### config.mk
export PLATFORM = ihp-sg13g2
export DESIGN_NAME = move_queue_flat
export DESIGN_NICKNAME = d
export VERILOG_FILES = /design/src/rtl/move_queue_pkg.sv /design/src/rtl/move_queue_if.sv /design/src/rtl/move_queue_fifo.sv /design/src/rtl/move_queue.sv /design/src/flat_wrapper.sv
export SDC_FILE = /design/constraint.sdc
export NUM_CORES = 1
export LEC_CHECK = 0
export CAP_MARGIN = 20
export CORE_ASPECT_RATIO = 0.75
export CORE_UTILIZATION = 34
export DETAILED_ROUTE_END_ITERATION = 10
export DONT_BUFFER_PORTS = 1
export PLACE_DENSITY = 0.54
export SLEW_MARGIN = 0
export SYNTH_ARGS = -nofsm -noshare
export SYNTH_HDL_FRONTEND = slang
export SYNTH_SLANG_ARGS = --single-unit
### constraint.sdc
create_clock -name clock -period 1.3 [get_ports clock]
set_input_delay 0.26 -clock clock [delete_from_list [all_inputs] [get_ports clock]]
set_output_delay 0.26 -clock clock [all_outputs]
set_load 0.01 [all_outputs]
### src/rtl/move_queue_pkg.sv
// Shared move encoding for the cube robot: move-code width, face/direction
// constants, FSM state types and the terminator test.
package rbot_moves_pkg;

    localparam int MOVE_W          = 4;
    localparam int NUM_VALID_MOVES = 12;

    typedef logic [MOVE_W-1:0] move_t;

    // Move code = face*2 + dir
    localparam logic [2:0] FACE_U  = 3'd0;
    localparam logic [2:0] FACE_D  = 3'd1;
    localparam logic [2:0] FACE_F  = 3'd2;
    localparam logic [2:0] FACE_B  = 3'd3;
    localparam logic [2:0] FACE_L  = 3'd4;
    localparam logic [2:0] FACE_R  = 3'd5;
    localparam logic       DIR_CW  = 1'b0;
    localparam logic       DIR_CCW = 1'b1;

    localparam move_t MOVE_TERM = 4'd15;

    typedef enum logic [0:0] {
        L_IDLE   = 1'b0,
        L_UNPACK = 1'b1
    } load_state_t;

    typedef enum logic [2:0] {
        I_IDLE      = 3'd0,
        I_START     = 3'd1,
        I_WAIT_BUSY = 3'd2,
        I_WAIT_DONE = 3'd3,
        I_SETTLE    = 3'd4
    } issue_state_t;

    // Codes 12..15 end a packed burst
    function automatic logic is_terminator(input move_t m);
        return (m >= move_t'(NUM_VALID_MOVES));
    endfunction

    function automatic move_t make_move(input logic [2:0] face, input logic dir);
        return {face, dir};
    endfunction

endpackage

### src/rtl/move_queue_if.sv
// Handshake between the move queue (master) and the stepper executor (slave).
interface move_queue_if;
    import rbot_moves_pkg::*;

    move_t next_move;
    logic  move_start;
    logic  move_done;
    logic  seq_done;

    modport master (
        output next_move,
        output move_start,
        output seq_done,
        input  move_done
    );

    modport slave (
        input  next_move,
        input  move_start,
        input  seq_done,
        output move_done
    );
endinterface

### src/rtl/move_queue_fifo.sv
// Circular move FIFO with wrapping pointers; push and pop may coincide.
module move_fifo
    import rbot_moves_pkg::*;
#(
    parameter int DEPTH = 64
) (
    input  logic                       clock,
    input  logic                       reset,
    input  logic                       push,
    input  logic                       pop,
    input  move_t                      din,
    output move_t                      dout,
    output logic                       full,
    output logic                       empty,
    output logic [$clog2(DEPTH+1)-1:0] count
);
    localparam int PTR_W = $clog2(DEPTH);
    localparam int CNT_W = $clog2(DEPTH+1);

    move_t            mem_r [DEPTH];
    logic [PTR_W-1:0] wr_ptr_r;
    logic [PTR_W-1:0] rd_ptr_r;
    logic [CNT_W-1:0] count_r;

    // Storage write; contents need no reset since occupancy gates reads
    always_ff @(posedge clock) begin
        if (push) begin
            mem_r[wr_ptr_r] <= din;
        end
    end

    // Pointer and occupancy bookkeeping; DEPTH is a power of two so pointers wrap naturally
    always_ff @(posedge clock) begin
        if (reset) begin
            wr_ptr_r <= '0;
            rd_ptr_r <= '0;
            count_r  <= '0;
        end else begin
            if (push) begin
                wr_ptr_r <= wr_ptr_r + PTR_W'(1);
            end
            if (pop) begin
                rd_ptr_r <= rd_ptr_r + PTR_W'(1);
            end
            case ({push, pop})
                2'b10:   count_r <= count_r + CNT_W'(1);
                2'b01:   count_r <= count_r - CNT_W'(1);
                default: count_r <= count_r;
            endcase
        end
    end

    assign dout  = mem_r[rd_ptr_r];
    assign full  = (count_r == CNT_W'(DEPTH));
    assign empty = (count_r == '0);
    assign count = count_r;

endmodule

### src/rtl/move_queue.sv
// Move queue: unpacks a packed burst of moves into a FIFO and feeds them one
// at a time to the stepper executor with a settle gap after each move.
module move_queue
    import rbot_moves_pkg::*;
#(
    parameter int DEPTH         = 64,
    parameter int MAX_LOAD      = 50,
    parameter int SETTLE_CYCLES = 25000
) (
    input  logic                       clock,
    input  logic                       reset,
    input  logic                       load,
    input  logic [MOVE_W*MAX_LOAD-1:0] seq,
    output logic                       loading,
    output logic                       overflow,
    output logic [$clog2(DEPTH+1)-1:0] count,
    move_queue_if.master               exe
);
    localparam int IDX_W = $clog2(MAX_LOAD);
    localparam int SET_W = $clog2(SETTLE_CYCLES+1);

    load_state_t                l_state_r;
    logic [MOVE_W*MAX_LOAD-1:0] shift_r;
    logic [IDX_W-1:0]           idx_r;
    logic                       loading_r;
    logic                       overflow_r;

    issue_state_t               i_state_r;
    logic [SET_W-1:0]           settle_r;
    move_t                      next_move_r;
    logic                       move_start_r;
    logic                       seq_done_r;
    logic                       issued_r;

    move_t                      cur_s;
    move_t                      head_s;
    logic                       push_s;
    logic                       pop_s;
    logic                       full_s;
    logic                       empty_s;

    move_fifo #(.DEPTH(DEPTH)) u_fifo (
        .clock (clock),
        .reset (reset),
        .push  (push_s),
        .pop   (pop_s),
        .din   (cur_s),
        .dout  (head_s),
        .full  (full_s),
        .empty (empty_s),
        .count (count)
    );

    // Current move under the unpacker, and FIFO push/pop strobes
    always_comb begin
        cur_s  = shift_r[MOVE_W-1:0];
        push_s = 1'b0;
        pop_s  = 1'b0;
        if ((l_state_r == L_UNPACK) && !is_terminator(cur_s) && !full_s) begin
            push_s = 1'b1;
        end else begin
            push_s = 1'b0;
        end
        if ((i_state_r == I_IDLE) && !empty_s && exe.move_done) begin
            pop_s = 1'b1;
        end else begin
            pop_s = 1'b0;
        end
    end

    // Loader FSM: capture a burst, then scan one move per cycle until terminator or last slot
    always_ff @(posedge clock) begin
        if (reset) begin
            l_state_r  <= L_IDLE;
            shift_r    <= '0;
            idx_r      <= '0;
            loading_r  <= 1'b0;
            overflow_r <= 1'b0;
        end else begin
            case (l_state_r)
                L_IDLE: begin
                    if (load) begin
                        shift_r   <= seq;
                        idx_r     <= '0;
                        loading_r <= 1'b1;
                        l_state_r <= L_UNPACK;
                    end
                end
                L_UNPACK: begin
                    if (!is_terminator(cur_s) && full_s) begin
                        overflow_r <= 1'b1;
                    end
                    shift_r <= shift_r >> MOVE_W;
                    idx_r   <= idx_r + IDX_W'(1);
                    if (is_terminator(cur_s) || (idx_r == IDX_W'(MAX_LOAD-1))) begin
                        loading_r <= 1'b0;
                        l_state_r <= L_IDLE;
                    end
                end
                default: begin
                    loading_r <= 1'b0;
                    l_state_r <= L_IDLE;
                end
            endcase
        end
    end

    // Issue FSM: pop, pulse start, follow executor busy/done, then settle before the next move
    always_ff @(posedge clock) begin
        if (reset) begin
            i_state_r    <= I_IDLE;
            settle_r     <= '0;
            next_move_r  <= '0;
            move_start_r <= 1'b0;
            seq_done_r   <= 1'b0;
            issued_r     <= 1'b0;
        end else begin
            move_start_r <= 1'b0;
            seq_done_r   <= 1'b0;
            case (i_state_r)
                I_IDLE: begin
                    if (pop_s) begin
                        next_move_r  <= head_s;
                        move_start_r <= 1'b1;
                        issued_r     <= 1'b1;
                        i_state_r    <= I_START;
                    end
                end
                I_START: begin
                    i_state_r <= I_WAIT_BUSY;
                end
                I_WAIT_BUSY: begin
                    if (!exe.move_done) begin
                        i_state_r <= I_WAIT_DONE;
                    end
                end
                I_WAIT_DONE: begin
                    if (exe.move_done) begin
                        settle_r  <= SET_W'(SETTLE_CYCLES-1);
                        i_state_r <= I_SETTLE;
                    end
                end
                I_SETTLE: begin
                    if (settle_r == '0) begin
                        i_state_r <= I_IDLE;
                        // Only report a drain when something was actually issued
                        if (empty_s && !loading_r && issued_r) begin
                            seq_done_r <= 1'b1;
                            issued_r   <= 1'b0;
                        end
                    end else begin
                        settle_r <= settle_r - SET_W'(1);
                    end
                end
                default: begin
                    i_state_r <= I_IDLE;
                end
            endcase
        end
    end

    assign loading        = loading_r;
    assign overflow       = overflow_r;
    assign exe.next_move  = next_move_r;
    assign exe.move_start = move_start_r;
    assign exe.seq_done   = seq_done_r;

endmodule

### src/flat_wrapper.sv
// flat-port wrapper written by rule: the top's interface ports become plain ports
module move_queue_flat import rbot_moves_pkg::*;
#(
    parameter int DEPTH         = 64,
    parameter int MAX_LOAD      = 50,
    parameter int SETTLE_CYCLES = 25000
)
  (clock, reset, load, seq, loading, overflow, count, exe_next_move, exe_move_start, exe_seq_done, exe_move_done);
  move_queue_if exe_i ();
  input  logic clock;
  input  logic reset;
  input  logic load;
  input  logic [MOVE_W*MAX_LOAD-1:0] seq;
  output logic loading;
  output logic overflow;
  output logic [$clog2(DEPTH+1)-1:0] count;
  output wire logic [$bits(exe_i.next_move)-1:0] exe_next_move;
  output wire logic [$bits(exe_i.move_start)-1:0] exe_move_start;
  output wire logic [$bits(exe_i.seq_done)-1:0] exe_seq_done;
  input wire logic [$bits(exe_i.move_done)-1:0] exe_move_done;
  assign exe_next_move = exe_i.next_move;
  assign exe_move_start = exe_i.move_start;
  assign exe_seq_done = exe_i.seq_done;
  assign exe_i.move_done = exe_move_done;
  move_queue #(.DEPTH(DEPTH), .MAX_LOAD(MAX_LOAD), .SETTLE_CYCLES(SETTLE_CYCLES)) u_core (.clock(clock), .reset(reset), .load(load), .seq(seq), .loading(loading), .overflow(overflow), .count(count), .exe(exe_i));
endmodule
[Word-level counts from Yosys, hierarchy flattened]
Memory sizes are Yosys's and may differ from the RTL's. A register that Yosys moved wholly into a read port is not among the register bits.
Cells that the tools add are included.
Operators by class
  add/subtract/negate cells: 6
  eq/ne operators: 16
  reduce and logical (&&, ||, !) cells: 26
  $lt $le $gt $ge: 1
  muxes and demuxes: 29
  bitwise operators: 4
Operators with widths (count)
  $pmux W200 S2: 1
  $mux W200: 1
  $mux W15: 2
  $pmux W15 S2: 1
  $add A6 B1 Y6 const B: 3
  $logic_not A15 Y1: 1
  $pmux W3 S5: 1
  $sub A15 B1 Y15 const B: 1
  $pmux W7 S2: 1
  $mux W1: 13
  $mux W3: 4
  $ne A2 B2 Y1 const B: 6
  $pmux W6 S2: 1
  $reduce_and A4 Y1: 2
  $add A7 B1 Y7 const B: 1
  $eq A7 B7 Y1 const B: 1
  $logic_and A1 B1 Y1: 7
  $logic_not A7 Y1: 1
  $sub A7 B1 Y7 const B: 1
  $eq A3 B2 Y1 const B: 2
  $eq A6 B6 Y1 const B: 1
  $mux W6: 1
  $pmux W1 S2: 3
  $reduce_and A2 Y1: 3
  14 further kinds: 23
Storage, ports and cells
  memories: 1
  output and inout bits: 15
  memory bits (writable): 256
  flip-flop bits (word level): 249
Memory list
  u_core.u_fifo.mem_r: depth 64, width 4, rd ports 1, clocked after Yosys merged registers in 1, wr ports 1, RTL line move_queue_fifo.sv:20  | move_t mem_r [DEPTH];

[Longest topological paths before layout]
Gate-level depths: netlist of run 1.
  depth in word-level cells: 7
  gate-level depth with buffers: 10
  mapped depth without buffers: 6

[Hierarchy]
From an unflattened synthesis of run 1, not the netlist that was laid out.
Unflattened totals
  cells, all modules: 2221
  area, all modules: 46538.8 um2
Modules (own cells, without submodules)
  move_fifo: times used 1, area an instance 24512.0 um2, cells an instance 928, sequential area each 13765.9 um2
  move_queue: times used 1, area an instance 22026.8 um2, cells an instance 1293, sequential area each 11463.4 um2

[Worst setup path before layout of run 1]
No wires, ideal clock.
  path type: register -> register
  start point: reg u_core.u_fifo.count_r[0], in the netlist u_core.u_fifo.count[0]
  end point: mem u_core.u_fifo.mem_r[55][3] (netlist bit)
  period minus slack after synthesis: 1.483 ns
  slack: -0.183 ns
  data arrival time: 1.360 ns
  stages on the path, launching flop included: 11
  path buffers: 4
  cells stage by stage: dfrbpq_1 > buf_8 > or4_2 > buf_8 > nor4_2 > or2_2 > buf_8 > nor3_2 > nand3_1 > buf_8 > mux2_2
On the way
  word-level cells in the longest chain between the ends: 6
RTL lines
  start: declaration: RTL line move_queue_fifo.sv:23  | logic [CNT_W-1:0] count_r;
  start signal: assignment: RTL line move_queue_fifo.sv:46  | 2'b10: count_r <= count_r + CNT_W'(1);
  start signal: assignment: RTL line move_queue_fifo.sv:47  | 2'b01: count_r <= count_r - CNT_W'(1);
  start signal: assignment: RTL line move_queue_fifo.sv:48  | default: count_r <= count_r;
  $eq A7 B7 Y1: RTL line move_queue_fifo.sv:54  | assign full = (count_r == CNT_W'(DEPTH));
  $logic_not A1 Y1: RTL line move_queue.sv:59  | if ((l_state_r == L_UNPACK) && !is_terminator(cur_s) && !full_s) begin
  $logic_and A1 B1 Y1: RTL line move_queue.sv:59
  $mux W1: RTL line move_queue.sv:59
  $mux W1: RTL line move_queue_fifo.sv:27  | if (push) begin
  $mux W1 (implied by the code): RTL line move_queue_fifo.sv:28  | mem_r[wr_ptr_r] <= din;
  end: declaration: RTL line move_queue_fifo.sv:20
Every way passes these cells.

[Final worst setup path of run 1]
  start point: reg u_core.u_fifo.count_r[1], in the netlist u_core.u_fifo.count[1]
  end point: mem u_core.u_fifo.mem_r[58][0] (netlist bit)
Same word-level chain as after synthesis.

==> summary.txt, run 1 <==
Mapped Area = 46600 um2
hold_sp = reset
worst setup path startpoint = u_core.u_fifo.count[1]$_SDFFE_PP0P_
Post-Synthesis Cells = 2263
Worst Skew = 0.00739 ns
Vias = 17000
Metal2 GRT Util = 16.1%
unrepaired setup endpoints after global routing = yes
global-route track usage on Metal4 = 0.0532%
P&R area growth vs syn = 19.0%
row count = 84
TAP cells = 0
die width = 462 um
total grt overflow = 0
total track usage = 7.48%
mean post-synth cell area = 20.6 um2
ANT cells = 0
worst vdd ir = 0.0268 V
pin count of the biggest net entering global routing = 259
DRC Markers = 0
CTS clock-pin slew for the worst setup and hold paths = 0.02 ns
Sw Ratio = 17.4%
crit start category = flip-flop
Leak = 5330 nW
Initial Utilization = 34.4%
MaxCap Viol Count = 0
share of the synthesized area in the top cell type = 53.5%
post-route ant nets = 0
Critical Path Fanout Max = 7
Routed WL = 96.3 mm
die area = 164000 um2
Crit Path Category = flip-flop to flip-flop
vias per cell = 5.79
routed len/inst = 32.8 um
Tightest Pin Transition = 0.270 ns
first-pass GRT wire length = 142 mm
fin area = 55500 um2
# H-tree levels = 4
core area = 135000 um2
DRT iter0 DRCs = 685
Setup violations, final = 273
FF+latch count, synth = 509
Comb power frac = 10.8%
Hold WC Path Type = input pin to flip-flop
synth top area cells = dfrbpq_1 (54%), mux2_1 (18%), nand2_1 (6.6%), mux4_1 (5.3%), a21oi_1 (4.6%)
max-fanout violation count = 1
Final WS setup = -0.123 ns
number of global-route vias before repair = 18600
Num CTS Buffers = 81
Flop pwr share = 55.0%
YS warnings = 1
fin crit share = 109%
Worst Path Required = 1.50 ns
initial antenna violation count = 0
register area share after synthesis = 53.5%
CTS Buffer Depth = 3
Min Clock Period, post-route = 1.42 ns
switching power = 7.11 mW
io pins = 219
Clk pwr share = 34.1%
CTS tree = done
Hold WS = 0.0103 ns
failing checks = max-fanout violations, negative setup slack
GPL Wtd Cong = 0.501
busiest grt layer = Metal2
P_int = 33.7 mW
Crit. End Element = flip-flop
Pre-Repair DR Iteration Count = 4
cell taking the most area after synthesis = dfrbpq_1
crit path DAT = 1.62 ns
Post-DP Area = 50900 um2
most common cell in the synthesized netlist = dfrbpq_1
I/O Buffers = 0
top cells by count, synth = dfrbpq_1 (509), mux2_1 (470), nand2_1 (423)
final net count = 3140
share of cells above drive strength 1 = 11.0%
Metal3 Usage GRT = 13.9%
worst rel slew slack = 89.2%
r2r startpoint = u_core.u_fifo.count[1]$_SDFFE_PP0P_
Final Hold Violating Endpoints = 0
Post-synth top flop = dfrbpq_1
FMAX = 703 MHz
root buffer cell = buf_16
Worst-Skew Late Latency = 0.32 ns
clk sink count = 509
outcome = finished, violations left
final max-slew violation count = 0
Die Ht = 356 um
HPWL after DPL = 72.3 mm
Synth cell types = 40
PwrDens = 737 nW/um2
placed cells by master, fill, tap and decap left out, types with 23 or more instances in the layout:
cell type and count:
nor2_2 47, nor3_1 30, nor2b_1 23, buf_1 171, buf_16 88, nand2_1 420, buf_8 40, a21oi_1 235
buf_2 56, nand2_2 25, dfrbpq_1 503, mux4_1 65, o21ai_1 26, tiehi 509, nor2_1 53, mux2_1 467
power groups by stage:
stage          logic [mW]  clock network, mW  registers, mW
6_report             4.43               13.9           22.5
5_1_grt              4.84               14.7           22.5
4_1_cts              4.20               14.1           22.5
3_5_place_dp         3.93                  0           22.7
3_3_place_gp         3.90                  0           22.6
2_1_floorplan        3.28                  0           22.5
path summary, 6_finish.rpt:
path         cells past startpoint  slack [ns]                                   end
min                              1        0.01      u_core.shift_r[118]$_SDFFE_PP0P_
max                              9       -0.12  u_core.u_fifo.mem_r[58][0]$_DFFE_PP_
max reg2reg                      9       -0.12  u_core.u_fifo.mem_r[58][0]$_DFFE_PP_
min reg2reg                      2        0.28      u_core.shift_r[128]$_SDFFE_PP0P_
kinds of logic after synthesis:
| logic type | after synthesis | synth area share (%) |
|---|---|---|
| flip-flops | 509 | 53.5 |
| other | 1 | 0.0156 |
| multiplexers | 539 | 23.8 |
| AND/OR/NAND/NOR | 692 | 12.2 |
| AO/OA/AOI/OAI | 279 | 5.53 |
| buffers and inverters | 232 | 4.58 |
| XOR/XNOR | 11 | 0.343 |
layer usage:
layer	up-vias	routed length, um
Metal5	-	0
Metal4	0	1180
Metal3	133	48700
Metal2	7717	46300
Metal1	9131	-
what timing repair did:
| action | CTS | global route |
|---|---|---|
| pin swaps | 31 | 28 |
| endpoints found under the hold margin | 4 | 0 |
| setup buffers | 26 | 19 |
| endpoints found under the setup margin | 394 | 384 |
| gates resized for setup | 68 | 40 |
| hold buffers | 4 | 0 |
| gates cloned | 0 | 0 |
state kept, by name, indices dropped and copies added, names as in the netlist:
name	flops
u_core.i_state_r	3
u_core.u_fifo.mem_r	256
u_core.exe.move_start	1
u_core.exe.next_move	4
u_core.exe.seq_done	1
u_core.idx_r	6
u_core.shift_r	200
u_core.l_state_r	1
u_core.u_fifo.count	7
u_core.u_fifo.wr_ptr_r	6
u_core.issued_r	1
u_core.u_fifo.rd_ptr_r	6
u_core.overflow	1
u_core.settle_r	15
u_core.loading	1
critical path: stages, from the launching register on:
cell      delay, ns
dfrbpq_2       0.18
or4_2          0.27
nor4_2         0.16
buf_2          0.13
nor2_2         0.04
buf_8          0.09
nand4_1        0.05
buf_4          0.14
nor2_2         0.09
mux2_1         0.16
through the flow:
step / total power [mW] / std cells / setup WS, ns / utilization, % / TNS [ns]
after global placement: 26.5 / 2821 / -0.202 / 37.5 / -41.32
after floorplan: 25.8 / 2771 / -0.166 / - / -15.73
final: 40.9 / 2935 / -0.123 / 40.9 / -18.37
after global routing: 42.1 / 2935 / -0.232 / 40.9 / -38.48
after CTS: 40.8 / 2924 / -0.151 / 40.7 / -24.93
after detailed placement: 26.6 / 2821 / -0.203 / 37.5 / -38.41
cell type report:
cell class / instances / area [um2]
multi-input combinational: 1521 / 19700
sequential: 509 / 24900
fill: 8031 / 80000
tie: 509 / 3690
timing repair buffer: 293 / 3280
inverter: 21 / 123
clock buffer: 82 / 3700
No activity file was read; power rests on OpenSTA's default activity.
==> inputs of run 2 (changes only) <==
Settings changed: MAX_ROUTING_LAYER set to Metal4.
Clock period 1.3 ns to 1.2 ns, I/O delays scaled along.
==> run 2 against run 1 <==
Compared with the run above: the run still ends with max-fanout violations, negative setup slack unresolved; critical path depth unchanged; flip-flop and latch count unchanged; first-iteration DRC count up 3.2%; sequential power rose by 8%; die area unchanged; worst setup slack worse by 0.098 ns; via count rose by 1.4%; clock power rose by 9%; clock skew rose by 0.0044 ns; critical endpoint is now u_core.u_fifo.count[3]$_SDFFE_PP0P_.
==> summary.txt, run 2 (synthesis results as in run 1) <==
total track usage = 10.5%
HPWL after DPL = 74.0 mm
initial antenna violation count = 0
P&R area growth vs syn = 19.8%
final core utilization = 41.2%
critical path buffer and inverter count = 3
Flop pwr share = 54.6%
Pre-Repair DR Iteration Count = 5
root buffer cell = buf_16
ANT cells = 0
switching power = 7.81 mW
Metal4 routed WL = 889 um
Hold WC Path Type = input pin to flip-flop
Worst-Skew Late Latency = 0.33 ns
share of cells above drive strength 1 = 11.7%
Register Area = 24900 um2
total grt overflow = 0
Comb power frac = 11.5%
Crit. End Element = flip-flop
clk sink count = 509
unrepaired setup endpoints after global routing = yes
CTS clock-pin slew for the worst setup and hold paths = 0.03 ns
crit path DAT = 1.63 ns
largest register by flop count = u_core.u_fifo.mem_r
die width = 462 um
DRT iter0 DRCs = 707
Num CTS Buffers = 81
Clk pwr share = 33.9%
worst rel slew slack = 80.8%
MaxCap Viol Count = 0
Crit Path Category = flip-flop to flip-flop
final max-slew violation count = 0
Tightest Pin Transition = 0.481 ns
Worst Skew = 0.0118 ns
wl on Metal2 = 47.8 mm
Slowest cell on crit path = or4_2
FMAX = 704 MHz
PwrDens = 799 nW/um2
final net count = 3162
delay-heaviest family, CP = simple AND/OR/NAND/NOR gates
max-fanout violation count = 1
crit start category = flip-flop
Cell Chain, Critical Path = or4_2 > nor4_2 > buf_8 > nor2_2 > buf_1 > buf_8 > nor2_2 > a22oi_1 > mux2_1
post-route ant nets = 0
Leak = 5330 nW
DRC Markers = 0
Setup violations, final = 284
most frequent cells in the layout = tiehi (509), dfrbpq_1 (502), mux2_1 (470), nand2_1 (420), a21oi_1 (231)
most common cell after layout, fill and taps aside = tiehi
GPL Wtd Cong = 0.614
Sw Ratio = 17.5%
Largest regs = u_core.u_fifo.mem_r: 256 flops, u_core.shift_r: 200 flops, u_core.settle_r: 15 flops
io pins = 219
pin count of the biggest net entering global routing = 259
number of global-route vias before repair = 18900
Worst Path Required = 1.41 ns
P_int = 36.8 mW
Critical Path Fanout Max = 4
CTS tree = done
Die Ht = 356 um
first-pass GRT wire length = 145 mm
# H-tree levels = 4
Initial Utilization = 34.4%
CTS Buffer Depth = 3
Final WS setup = -0.221 ns
multi-input logic area = 19700 um2
Final Hold Violating Endpoints = 0
TAP cells = 0
core area = 135000 um2
I/O Buffers = 0
vias per cell = 5.82
total placed cells including tap cells = 2850
max incr delay on CP = 0.27 ns
failing checks = max-fanout violations, negative setup slack
die area = 164000 um2
Routed WL = 98.2 mm
worst vdd ir = 0.0264 V
max reg flops = 256
Min Clock Period, post-route = 1.42 ns
routed len/inst = 33.2 um
Fillers = 7973
outcome = finished, violations left
Vias = 17200
DR WL Metal3 = 49.5 mm
final std cells w/o fill = 2957
row count = 84
fin crit share = 118%
-- run 2: cell count changes in the layout (fill, tap and decap cells not counted), moves of 2 or more --
| cell | before | now |
|---|---|---|
| nor2_2 | 47 | 51 |
| nor2_1 | 53 | 49 |
| mux2_1 | 467 | 470 |
| nor4_2 | 9 | 5 |
| mux2_2 | 7 | 4 |
| a21oi_2 | 4 | 8 |
| buf_8 | 40 | 53 |
| nor4_1 | 2 | 6 |
| buf_16 | 88 | 86 |
| a21oi_1 | 235 | 231 |
| buf_2 | 56 | 54 |
| buf_4 | 16 | 30 |
-- run 2: area by class of cell --
type	instances	share of cell area [%]
Clock buffer	82	6.62
Inverter	21	0.211
Multi-Input combinational cell	1521	35.3
Sequential cell	509	44.7
Tie cell	509	6.62
Timing Repair Buffer	315	6.59
-- run 2: worst paths after layout --
path                                       startpoint                                   end  slack [ns]  depth (start not counted)
hold / removal                                  reset  u_core.exe.next_move[3]$_SDFFE_PP0P_        0.06                          1
setup reg to reg  u_core.u_fifo.count[3]$_SDFFE_PP0P_   u_core.u_fifo.count[3]$_SDFFE_PP0P_       -0.22                          9
setup / recovery  u_core.u_fifo.count[3]$_SDFFE_PP0P_   u_core.u_fifo.count[3]$_SDFFE_PP0P_       -0.22                          9
hold reg to reg      u_core.shift_r[112]$_SDFFE_PP0P_      u_core.shift_r[108]$_SDFFE_PP0P_        0.29                          2
-- run 2: per-stage QoR --
| step | power (mW) | hold slack (ns) | cell area [um2] | setup TNS [ns] | setup WS (ns) |
|---|---|---|---|---|---|
| after floorplan | 28.0 | 0.271 | 50400 | -41.81 | -0.266 |
| after global routing | 46.0 | 0.0119 | 55800 | -98.97 | -0.362 |
| after detailed placement | 29.0 | 0.283 | 51200 | -78.24 | -0.360 |
| final | 44.6 | 0.0634 | 55800 | -42.26 | -0.221 |
| after CTS | 44.6 | 0.00273 | 55400 | -53.71 | -0.259 |
| after global placement | 28.9 | 0.277 | 51200 | -76.92 | -0.445 |
-- run 2: timing repair --
action / 4_1_cts / 5_1_grt
hold endpoints to repair: 4 / 0
setup buffers: 12 / 16
pin swaps: 35 / 29
setup endpoints to repair: 403 / 466
gates resized for setup: 82 / 52
hold buffers: 4 / 0
-- run 2: power by group through the flow --
stage	clock network, mW	logic, mW	registers [mW]
floorplan	0	3.60	24.4
global placement	0	4.41	24.5
detailed placement	0	4.46	24.5
CTS	15.3	4.93	24.3
global route	16.0	5.65	24.4
finish	15.1	5.13	24.3
-- run 2: layer usage --
metal	share of wire [%]	vias to the layer above	track usage (%)
Metal5	0	-	-
Metal4	0.91	0	0
Metal3	50	142	14.2
Metal2	49	7921	16.4
Metal1	-	9160	-
-- run 2: worst reg2reg max path: stages (launching register included) --
cell and delay, ns:
dfrbpq_2 0.18, or4_2 0.27, nor4_2 0.13, buf_8 0.13
nor2_2 0.06, buf_1 0.09, buf_8 0.09, nor2_2 0.11
a22oi_1 0.10, mux2_1 0.15
